### src/rtl/unidade_de_controle.sv
// ---------------------------------------------------------------------------
// unidade_de_controle -- SAP-1 control sequencer
//
// A one-hot ring (T1..T6) sequences the fetch phase (T1..T3) and the execute
// phase (T4..T6) of every instruction. A HLT opcode diverts the ring into a
// terminal HALT state that only CLR can leave. Every control strobe is a
// purely combinational decode of (state, opcode), gated by CLR.
//
// There is no handshake here. The datapath consumes the strobes in the same
// cycle they are asserted. The sequencer advances unconditionally, one state
// per rising CLK edge.
//
// Ports
//   CLK     in   1  system clock, rising edge
//   CLR     in   1  synchronous active-low reset (also gates all outputs low)
//   opcode  in   4  IR upper nibble, decoded live during T4..T6
//   Cp Ep Ej                          out  PC increment / drive bus / load
//   Eu Add Sub AndOp OrOp XorOp NotOp out  ALU drive bus and operation select
//   La Ea Lb                          out  accumulator load / drive, B load
//   Lm CE L1 Ei L0                    out  MAR load, RAM drive, IR load,
//                                          IR operand drive, output load
// ---------------------------------------------------------------------------
module unidade_de_controle (
  input  logic       CLK,
  input  logic       CLR,
  input  logic [3:0] opcode,
  output logic       Cp,
  output logic       Ep,
  output logic       Ej,
  output logic       Eu,
  output logic       Add,
  output logic       Sub,
  output logic       AndOp,
  output logic       OrOp,
  output logic       XorOp,
  output logic       NotOp,
  output logic       La,
  output logic       Ea,
  output logic       Lb,
  output logic       Lm,
  output logic       CE,
  output logic       L1,
  output logic       Ei,
  output logic       L0
);

  typedef enum logic [6:0] {
    T1   = 7'b0000001,
    T2   = 7'b0000010,
    T3   = 7'b0000100,
    T4   = 7'b0001000,
    T5   = 7'b0010000,
    T6   = 7'b0100000,
    HALT = 7'b1000000
  } state_t;

  localparam logic [3:0] OP_LDA = 4'b0000;
  localparam logic [3:0] OP_OUT = 4'b0001;
  localparam logic [3:0] OP_ADD = 4'b0100;
  localparam logic [3:0] OP_SUB = 4'b0101;
  localparam logic [3:0] OP_AND = 4'b0110;
  localparam logic [3:0] OP_OR  = 4'b0111;
  localparam logic [3:0] OP_XOR = 4'b1000;
  localparam logic [3:0] OP_NOT = 4'b1001;
  localparam logic [3:0] OP_JMP = 4'b1010;
  localparam logic [3:0] OP_HLT = 4'b1111;

  // Kept as a named signal so checkers can bind to the current ring position.
  state_t state;
  state_t state_next;

  // Two-operand ALU ops share the same memory-operand fetch in T4/T5.
  logic is_alu2;
  assign is_alu2 = (opcode == OP_ADD) || (opcode == OP_SUB) ||
                   (opcode == OP_AND) || (opcode == OP_OR)  ||
                   (opcode == OP_XOR);

  // State register
  always_ff @(posedge CLK) begin
    if (!CLR) begin
      state <= T1;
    end else begin
      state <= state_next;
    end
  end

  // Next-state logic
  always_comb begin
    state_next = T1;
    case (state)
      T1:      state_next = T2;
      T2:      state_next = T3;
      T3:      state_next = T4;
      // HLT leaves the ring right after its (empty) T4.
      T4:      state_next = (opcode == OP_HLT) ? HALT : T5;
      T5:      state_next = T6;
      T6:      state_next = T1;
      HALT:    state_next = HALT;
      default: state_next = T1;
    endcase
  end

  // Output decode. CLR low forces every strobe low, whatever the state.
  always_comb begin
    Cp    = 1'b0;
    Ep    = 1'b0;
    Ej    = 1'b0;
    Eu    = 1'b0;
    Add   = 1'b0;
    Sub   = 1'b0;
    AndOp = 1'b0;
    OrOp  = 1'b0;
    XorOp = 1'b0;
    NotOp = 1'b0;
    La    = 1'b0;
    Ea    = 1'b0;
    Lb    = 1'b0;
    Lm    = 1'b0;
    CE    = 1'b0;
    L1    = 1'b0;
    Ei    = 1'b0;
    L0    = 1'b0;
    if (CLR) begin
      case (state)
        T1: begin
          Ep = 1'b1;
          Lm = 1'b1;
        end
        T2: begin
          Cp = 1'b1;
        end
        T3: begin
          CE = 1'b1;
          L1 = 1'b1;
        end
        T4: begin
          if (opcode == OP_LDA || is_alu2) begin
            Ei = 1'b1;
            Lm = 1'b1;
          end else if (opcode == OP_OUT) begin
            Ea = 1'b1;
            L0 = 1'b1;
          end else if (opcode == OP_JMP) begin
            Ei = 1'b1;
            Ej = 1'b1;
          end
        end
        T5: begin
          if (opcode == OP_LDA) begin
            CE = 1'b1;
            La = 1'b1;
          end else if (is_alu2) begin
            CE = 1'b1;
            Lb = 1'b1;
          end
        end
        T6: begin
          if (is_alu2 || opcode == OP_NOT) begin
            Eu = 1'b1;
            La = 1'b1;
          end
          Add   = (opcode == OP_ADD);
          Sub   = (opcode == OP_SUB);
          AndOp = (opcode == OP_AND);
          OrOp  = (opcode == OP_OR);
          XorOp = (opcode == OP_XOR);
          NotOp = (opcode == OP_NOT);
        end
        default: ;
      endcase
    end
  end

endmodule

### config.mk
export PLATFORM = ihp-sg13g2
export DESIGN_NAME = unidade_de_controle
export DESIGN_NICKNAME = d
export VERILOG_FILES = /design/src/rtl/unidade_de_controle.sv
export SDC_FILE = /design/constraint.sdc
export NUM_CORES = 1
export LEC_CHECK = 0
export ABC_AREA = 1
export BUFFER_PORTS_ARGS = -buffer_cell sg13g2_buf_2
export CORE_AREA = 30 30 93 96
export CTS_CLUSTER_DIAMETER = 80
export DETAILED_ROUTE_END_ITERATION = 8
export DIE_AREA = 0 0 123 126
export GPL_ROUTABILITY_DRIVEN = 0
export PLACE_DENSITY = 0.52
export SLEW_MARGIN = 30
export SYNTH_ARGS = -nofsm -noshare
export SYNTH_HDL_FRONTEND = slang
export SYNTH_SLANG_ARGS = --single-unit
export TNS_END_PERCENT = 100
### constraint.sdc
create_clock -name CLK -period 1.69 [get_ports CLK]
set_input_delay 0.169 -clock CLK [delete_from_list [all_inputs] [get_ports CLK]]
set_output_delay 0.169 -clock CLK [all_outputs]
set_load 0.02 [all_outputs]
Yosys cells after proc, flatten, opt, wreduce, memory -nomap -nowiden
Cells that the tools add are included.

Eq/ne operators: 16. Mux-type cells: 48. Reductions and logical operators: 7.

Operators by type and width (count): 1-bit two-way mux (43); 7-bit one-hot mux with 6 select lines (1); 4-bit by 3-bit equality test with 1-bit output, second input constant (4); 4-bit equality test, second input constant (4); 7-bit by 1-bit equality test with 1-bit output, second input constant (1); 7-bit by 2-bit equality test with 1-bit output, second input constant (1); 7-bit by 3-bit equality test with 1-bit output, second input constant (1); 7-bit by 4-bit equality test with 1-bit output, second input constant (1); 7-bit by 5-bit equality test with 1-bit output, second input constant (1); 7-bit by 6-bit equality test with 1-bit output, second input constant (1); 7-bit equality test, second input constant (1); 7-bit two-way mux (1); 1-bit logical OR (6); 1-bit one-hot mux with 2 select lines (3); 4-bit by 1-bit equality test with 1-bit output, second input constant (1); 4-bit zero test (1).

Register bits after elaboration: 7. Input port bits: 6. Output and inout bits: 18. Word-level logic and storage cells: 72.

Longest topological paths before layout
Gate-level depths: netlist of run 1.

Depth in word-level cells: 9. Gate-level depth with buffers: 8. Gate-level depth less buffers: 8.

Least setup slack after synthesis of run 1
No wires, ideal clock.

Kind: reg2out. From: register state[5]. To: output L0. Arrival time: 1.048 ns. Data required time: 1.521 ns. Slack: 0.473 ns. Cell stages (with the launch flop): 6. Buffers on the path: 1. Cells stage by stage: dfrbpq_1 > nand2b_2 > nor2_2 > nand2_2 > nor4_1 > buf_1.

Longest elaborated chain between the ends: 3.

RTL lines: start, declared (line 69) `state_t state;`; start signal, assigned (line 83) `state <= state_next;`; 7-bit by 4-bit equality test with 1-bit output; 1-bit two-way mux (2 in a row); end, declared (line 44) `output logic L0`.

No other way between the ends.

Worst setup path after layout of run 1
From: register state[5]. To: output Ei.

Longest elaborated chain between the ends: 3.

RTL lines: 7-bit by 4-bit equality test with 1-bit output (line 124) `case (state)`; 1-bit two-way mux (line 124); 1-bit two-way mux (line 123) `if (CLR) begin`; end, declared (line 43) `output logic Ei,`.

No other way between the ends.

==> results of run 1 <==
layout by cell type, fill, tap and decap left out:
| master | synthesis | routed |
|---|---|---|
| nor2b_1 | 2 | 2 |
| nor2_2 | 4 | 4 |
| a22oi_1 | 1 | 1 |
| inv_2 | 1 | 1 |
| nor4_1 | 2 | 2 |
| nand2_2 | 3 | 3 |
| nand2b_2 | 1 | 1 |
| nand3_1 | 3 | 3 |
| nand2_1 | 12 | 12 |
| buf_2 | 0 | 26 |
| nor3_1 | 9 | 9 |
| nand2b_1 | 3 | 3 |
| inv_1 | 19 | 20 |
| o21ai_1 | 3 | 3 |
| nor4_2 | 1 | 1 |
| nand4_1 | 2 | 2 |
| dfrbpq_1 | 7 | 7 |
| tiehi | 1 | 7 |
| nor2_1 | 18 | 18 |
cell type report:
class | instances | area [um^2] | share of cell area
multi-input cells | 64 | 566.1 | 0.4315
flip-flops and latches | 7 | 342.9 | 0.2614
repair buffers | 23 | 208.7 | 0.1591
inverters | 20 | 110.7 | 0.08437
tie cells | 7 | 50.80 | 0.03873
clock buffers | 3 | 27.22 | 0.02075
clock inverters | 1 | 5.443 | 0.004149
logic make-up after synthesis:
logic type      synth area share
simple gates              0.5105
buf+inv                   0.1140
compound gates           0.03681
other cells             0.007018
flops                     0.3316
through the flow:
stage	cell area, um^2	worst slack [ps]	util	total power (uW)
floorplan	1078	473.0	-	282.6
global placement	1279	603.6	0.3190	305.5
detailed placement	1279	628.6	0.3190	305.5
CTS	1312	440.2	0.3271	382.6
global route	1312	340.4	0.3271	400.4
finish	1312	450.5	0.3271	377.8
per-layer routing:
metal / global-route usage / wire [um]
Metal5: 0 / 0
Metal4: 0 / 0
Metal3: 0.04345 / 1321
Metal2: 0.04452 / 1113
worst max-delay path, cell delays in order, from the launching register on:
cell	delay (ps)
dfrbpq_1	210
nand2b_2	180
nor2_2	120
nand2_2	90
inv_2	40
nand4_1	120
nand2_1	60
buf_2	100
power breakdown:
group | internal [uW] | switching, uW
combinational | 23.3 | 40.7
sequential | 233 | 4.34
clock | 36.8 | 39.2
path summary, 6_finish.rpt:
kind	from	to	slack [ps]	depth (start not counted)
setup / recovery	state[5]	Ei	450	7
hold / removal	CLR	state[0]	190	2
setup reg to reg	state[5]	state[6]	810	6
hold reg to reg	state[5]	state[5]	320	1
==> flow_metrics.tcl, run 1 <==
set metrics [dict create \
    ys_top_cells_by_count "inv_1 (19), nor2_1 (18), nand2_1 (12)" \
    grt_pass1_vias 617 \
    largest_register_ffs 7 \
    tightestPinTransition_ps 232.9 \
    hold_path_class "in2reg" \
    synth_top_area_share 0.3316 \
    syn_avg_cell_area_um2 11.12 \
    nets 132 \
    path_clk_slew_ps 50 \
    drt-initial-drc-count 22 \
    htree_levels 1 \
    nWellTaps 0 \
    ctsResizeCount 0 \
    p_per_area_nw_per_um2 288.0 \
    top_register "state" \
    viasPerCell 4.824 \
    avgRoutedWirePerCell_um 19.48 \
    yosysTopAreaCell "dfrbpq_1" \
    antenna_left 0 \
    die_y_um 126 \
    insertion_delay_ps 150 \
    nFillCells 293 \
    grt_overflow 0 \
    layout-drive-gt1-share 0.2880 \
    max_freq_ghz 0.8068 \
    rows 17 \
    drc_errors 0 \
    placed_cells 121 \
    cts_tree "built" \
    grt_antenna_before_repair 0 \
    hold_slack_ps 191.0 \
    numCtsBuffers 3 \
    end_kind "primary output" \
    synth_ff_type "dfrbpq_1" \
    yosysUniqueCellTypes 19 \
    finalHoldViolations 0 \
    ys_seq_elements 7 \
    fin_crit_ps 1240 \
    cap_violations 0 \
    vias 603 \
    dp_hpwl_mm 2.139 \
    grt_max_degree 9 \
    clock_sinks 7 \
    critPathLaunchType "register" \
    status "completed" \
    finalSetupTns_ps 0 \
    synthCells 93 \
    path_max_fanout 8 \
    worstSetupPathType "reg2out" \
    io_pins 24 \
    required_ps 1520 \
    skew_ps 7.044 \
    synth.area.top_cells "dfrbpq_1 (33%), nor2_1 (13%), inv_1 (10%)" \
    min_period_over_period 0.7334 \
    rsz0062_at_grt "no" \
    synth_most_common_cell "inv_1" \
    netlist_area_um2 1034 \
    setup_violations 0 \
    io_buffers 23 \
    yosysWarnings 1 \
    initial_core_util 0.2579 \
    root_buffer "buf_2" \
    slew_headroom 0.9071 \
    cts_hold_buf 0 \
    final-instance-count-excl-fill 125 \
    grt_usage 0.02203 \
    core_um2 4010 \
    routed_wl_mm 2.435 \
    vdd_drop_max_v 0.001274 \
    antenna_cells 0 \
    area_delta_synth_final_pct 26.84 \
    crit_arrival_ps 1070 \
    die-area_um2 15500 \
    p_leak_uw 0.1697 \
    drv_fanout 0 \
    reg_top3 "state x7" \
    cts_buffer_depth 2 \
    grt_pass1_wl_mm 3.715 \
    die_w_um 123 \
    drt_pass1_iterations 4 \
    ys_seq_area_frac 0.3316 \
    postCtsSetupBuffers 0 \
    drv_slew 0 \
]
(Power assumes the default switching activity.)
==> inputs of run 2 (changes only) <==
--- a/config.mk
+++ b/config.mk
@@ -12,7 +12,7 @@
 export DETAILED_ROUTE_END_ITERATION = 8
 export DIE_AREA = 0 0 123 126
 export GPL_ROUTABILITY_DRIVEN = 0
-export PLACE_DENSITY = 0.52
+export PLACE_DENSITY = 0.54
 export SLEW_MARGIN = 30
 export SYNTH_ARGS = -nofsm -noshare
 export SYNTH_HDL_FRONTEND = slang
==> constraint.sdc (replaced) <==
create_clock -name CLK -period 1.1 [get_ports CLK]
set_input_delay 0.11 -clock CLK [delete_from_list [all_inputs] [get_ports CLK]]
set_output_delay 0.11 -clock CLK [all_outputs]
set_load 0.02 [all_outputs]
==> run 2 against run 1 <==
Effect of this change:
- the flow now finishes with violations (negative setup slack)
- first-iteration DRC count grew 36%
- final cell count grew 14%
- global-route usage grew 0.31 points
- hold slack lost 34 ps
- cell area grew 20%
- sequential power grew 55%
- clock skew shrank 5.5 ps
- non-clock buffer count grew 18
- die area is the same
- worst setup slack lost 450 ps
==> flow_metrics.tcl, run 2 (same netlist as run 1, synthesis figures left out) <==
set metrics [dict create \
    status "finished with violations" \
    violations "negative setup slack" \
    fin_crit_ps 1103 \
    final-instance-count-excl-fill 143 \
    grt_pass1_wl_mm 4.305 \
    grt_antenna_before_repair 0 \
    worstSetupPathType "reg2out" \
    antenna_cells 0 \
    placed_cells 121 \
    end_kind "primary output" \
    cts_hold_buf 0 \
    vias 663 \
    required_ps 990 \
    finalSetupTns_ps -3.254 \
    postPlaceCellArea_um2 1290 \
    viasPerCell 4.636 \
    top_register "state" \
    drt_pass1_iterations 4 \
    path_clk_slew_ps 50 \
    dr_wl_metal4_um 37 \
    min_period_over_period 1.003 \
    layout-drive-gt1-share 0.4196 \
    die-area_um2 15500 \
    htree_levels 1 \
    place_ws_ps 82.60 \
    grt_pass1_vias 674 \
    tightestPinTransition_ps 273.4 \
    cts_buffer_depth 2 \
    initial_core_util 0.2579 \
    rsz0062_at_grt "yes" \
    clock_sinks 7 \
    drt-initial-drc-count 30 \
    grt_overflow 0 \
    finalHoldViolations 0 \
    p_leak_uw 0.1560 \
    insertion_delay_ps 150 \
    antenna_left 0 \
    avgRoutedWirePerCell_um 20.31 \
    cts_tree "built" \
    drt-metal2-wl_mm 1.477 \
    p_per_area_nw_per_um2 383.8 \
    max_freq_ghz 0.9064 \
    final_cell_mix "buf_2 (24), inv_1 (17), buf_1 (17), nor2_1 (13), nor2_2 (9)" \
    final_area_um2 1575 \
    rows 17 \
    setup_violations 1 \
    core_um2 4010 \
    drv_slew 0 \
    nWellTaps 0 \
    reg_top3 "state x7" \
    io_buffers 23 \
    dr_wl_metal3_mm 1.390 \
    grt_max_degree 8 \
    die_y_um 126 \
    slew_headroom 0.8910 \
    root_buffer "buf_2" \
    routed_wl_mm 2.905 \
    nets 150 \
    path_max_fanout 3 \
    io_pins 24 \
    grt_usage 0.02513 \
    setup_ws_ps -3.254 \
    hold_path_class "in2reg" \
    critPathLaunchType "register" \
    numCtsBuffers 3 \
    drc_errors 0 \
    cap_violations 0 \
    largest_register_ffs 7 \
    area_delta_synth_final_pct 52.28 \
    vdd_drop_max_v 0.001047 \
    drv_fanout 0 \
    power_uw 604.5 \
    crit_arrival_ps 990 \
    dp_hpwl_mm 2.371 \
    skew_ps 1.572 \
    die_w_um 123 \
    layout_commonest_cell "buf_2" \
]
[run 2: cell count changes in the layout (fill, tap and decap cells not counted), moves of 5 or more]
cell / before / now
dfrbpq_2: 0 / 5
nand2_1: 12 / 7
buf_1: 0 / 17
nor2_2: 4 / 9
nand2_2: 3 / 8
dfrbpq_1: 7 / 2
nor2_1: 18 / 13
[run 2: area by class of cell]
| class | instances | area (um^2) |
|---|---|---|
| Fill cell | 284 | 2435 |
| Tie cell | 7 | 50.80 |
| Timing Repair Buffer | 41 | 384.7 |
| Clock inverter | 1 | 5.443 |
| Clock buffer | 3 | 27.22 |
| Inverter | 20 | 116.1 |
| Multi-Input combinational cell | 64 | 638.7 |
| Sequential cell | 7 | 352.0 |
[run 2: power by group]
group,switching (uW),internal (uW),total (uW)
Clock,57.0,56.5,114
Combinational,76.0,46.0,122
Sequential,6.42,362,369
Total,139,465,605
[run 2: per-layer routing]
| layer | vias up | track usage | share of wire |
|---|---|---|---|
| Metal1 | 385 | - | - |
| Metal2 | 272 | 0.05796 | 0.51 |
| Metal3 | 6 | 0.04412 | 0.48 |
| Metal4 | 0 | 0 | 0.013 |
| Metal5 | - | 0 | 0 |
[run 2: path summary, 6_finish.rpt]
kind	start	end	slack [ps]	depth (start not counted)
worst min-delay path	CLR	state[3]	160	3
worst max-delay path	state[4]	Ej	-3	8
worst max register to register	state[4]	state[4]	110	10
worst min register to register	state[5]	state[5]	300	1
[run 2: per-stage QoR]
step,hold slack (ps),utilization
after global routing,167.6,0.3928
after CTS,153.7,0.3670
after global placement,305.9,0.3217
after floorplan,183.3,-
after detailed placement,309.5,0.3217
final,156.9,0.3928
[run 2: timing repair]
action,in CTS,in global routing
setup buffers,14,5
pin swaps,4,6
resized for setup,11,15
gates cloned,0,0
setup endpoints to repair,11,17
[run 2: worst max-delay path: stages (launching register included)]
cell and delay (ps):
dfrbpq_1 200, nor2_2 80, nand2b_2 80, nor2_2 90, nand2_2 80, inv_2 40
nand4_1 120, inv_1 80, buf_8 90
==> inputs of run 3 (changes only) <==
==> constraint.sdc (replaced) <==
create_clock -name CLK -period 1 [get_ports CLK]
set_input_delay 0.1 -clock CLK [delete_from_list [all_inputs] [get_ports CLK]]
set_output_delay 0.1 -clock CLK [all_outputs]
set_load 0.02 [all_outputs]
==> run 3 against run 2 <==
Effect of this change:
- largest cell class unchanged
- clock power is 14% higher
- the run still ends with negative setup slack unresolved
- count of clock-buffer cells in the layout unchanged
- cell area up 8.3%
- highest routed layer unchanged
- sequential power grew 10%
- largest power group unchanged
- die area is the same
- total power grew 13%
- hold slack got worse by 28 ps
- flip-flop and latch count unchanged
- via count is 4.2% higher
- final cell count rose by 2.1%
- utilization rose by 3.3 points
==> flow_metrics.tcl, run 3 (same netlist as run 1, synthesis figures left out) <==
set metrics [dict create \
    drt-initial-drc-count 27 \
    core_um2 4010 \
    violations "negative setup slack" \
    slew_headroom 0.8881 \
    grt_usage 0.02390 \
    drv_fanout 0 \
    die_w_um 123 \
    clock_sinks 7 \
    fin_crit_ps 1086 \
    crit_arrival_ps 990 \
    clockPowerShare 0.190 \
    path_max_fanout 3 \
    finalSetupTns_ps -917.5 \
    r2r_slack_ps -50 \
    drc_errors 0 \
    root_buffer "buf_2" \
    place_ws_ps 10.12 \
    tightestPinTransition_ps 280.5 \
    avgRoutedWirePerCell_um 19.82 \
    grt_pass1_wl_mm 4.082 \
    area_delta_synth_final_pct 64.91 \
    die-area_um2 15500 \
    drv_slew 0 \
    cts_tree "built" \
    nWellTaps 0 \
    reg_top3 "state x7" \
    p_leak_uw 0.1521 \
    path_clk_slew_ps 50 \
    cts_hold_buf 0 \
    numCtsBuffers 3 \
    min_path_cells 2 \
    nFillCells 277 \
    io_pins 24 \
    largest_register_ffs 7 \
    hold_end "state[0]" \
    setup_violations 19 \
    htree_levels 1 \
    required_ps 900 \
    grt_overflow 0 \
    p_int_uw 520.9 \
    final-instance-count-excl-fill 146 \
    grt_max_degree 8 \
    r2r-start "state[4]" \
    dp_hpwl_mm 2.250 \
    rsz0062_at_grt "yes" \
    cap_violations 0 \
    skew_ps 0.7114 \
    initial_core_util 0.2579 \
    insertion_delay_ps 150 \
    die_y_um 126 \
    layout-drive-gt1-share 0.4932 \
    multi_input_comb_area_um2 660.4 \
    pwr-share-comb 0.215 \
    end_kind "primary output" \
    rows 17 \
    utilization 0.4253 \
    seqPwrFrac 0.594 \
    min_period_over_period 1.086 \
    worstSetupPathType "reg2out" \
    viasPerCell 4.733 \
    placed_cells 123 \
    r2r-end "state[4]" \
    antenna_left 0 \
    routed_wl_mm 2.894 \
    layout_commonest_cell "buf_2" \
    vdd_drop_max_v 0.004509 \
    cts_buffer_depth 2 \
    setup_ws_ps -85.51 \
    r2r_cells 11 \
    grt_antenna_before_repair 0 \
    top_register "state" \
    antenna_cells 0 \
    finalHoldViolations 0 \
    p_sw_uw 161.2 \
    nets 153 \
    hold_start "CLR" \
    regArea_um2 353.8 \
    power_uw 682.2 \
    hold_path_class "in2reg" \
    vias 691 \
    max_freq_ghz 0.9212 \
    critPathLaunchType "register" \
    grt_pass1_vias 687 \
    status "finished with violations" \
    p_sw_frac 0.2363 \
    p_per_area_nw_per_um2 400.0 \
    drt_pass1_iterations 4 \
    final_cell_mix "buf_2 (25), inv_1 (16), buf_1 (14), nor2_1 (13)" \
    io_buffers 23 \
]
==> run 3: cell types whose count changed in the layout (fill, tap and decap cells not counted), sizes merged <==
cell,change
buf,+3
==> run 3: area by class of cell <==
cell class	count	share of cell area
repair buffers	44	0.2872
flip-flops and latches	7	0.2074
multi-input cells	64	0.3872
inverters	20	0.06915
clock buffers	3	0.01596
clock inverters	1	0.003191
tie cells	7	0.02979
==> run 3: per-stage QoR <==
step / area (um^2) / hold slack, ps
final: 1706 / 129.0
after global routing: 1706 / 138.6
after CTS: 1475 / 132.6
after detailed placement: 1305 / 288.2
after global placement: 1305 / 284.0
after floorplan: 1089 / 173.3
==> run 3: timing repair <==
action,CTS,global route
hold endpoints to repair,0,0
setup buffers,12,7
setup endpoints to repair,17,21
pin swaps,4,11
gates resized for setup,13,30
==> run 3: critical path: stages, from the launching register on <==
cell,delay (ps)
dfrbpq_2,200
nor2_2,80
nand2b_2,70
nor2_2,80
nand2_2,80
nor4_2,180
buf_2,150
==> run 3: power by group through the flow <==
stage	sequential, uW	combinational (uW)	clock (uW)
finish	406	147	130
global route	406	163	141
CTS	405	120	131
detailed placement	407	110	0
global placement	407	111	0
floorplan	406	71.8	0
==> run 3: worst max-delay path by stage <==
stage	startpoint	to	slack [ps]	cells past startpoint
finish	state[4]	Ea	-90	6
global route	state[4]	Ea	-160	6
CTS	state[1]	Ej	-80	8
detailed placement	state[2]	OrOp	10	6
global placement	state[2]	OrOp	30	6
floorplan	state[5]	L0	10	5
==> run 3: metal layers <==
metal	GRT usage	wire [um]	vias up	share of wire
Metal3	0.04480	1328	14	0.46
Metal2	0.05139	1502	283	0.52
Metal1	-	-	394	-
Metal5	0	0	-	0
Metal4	0	64	0	0.022
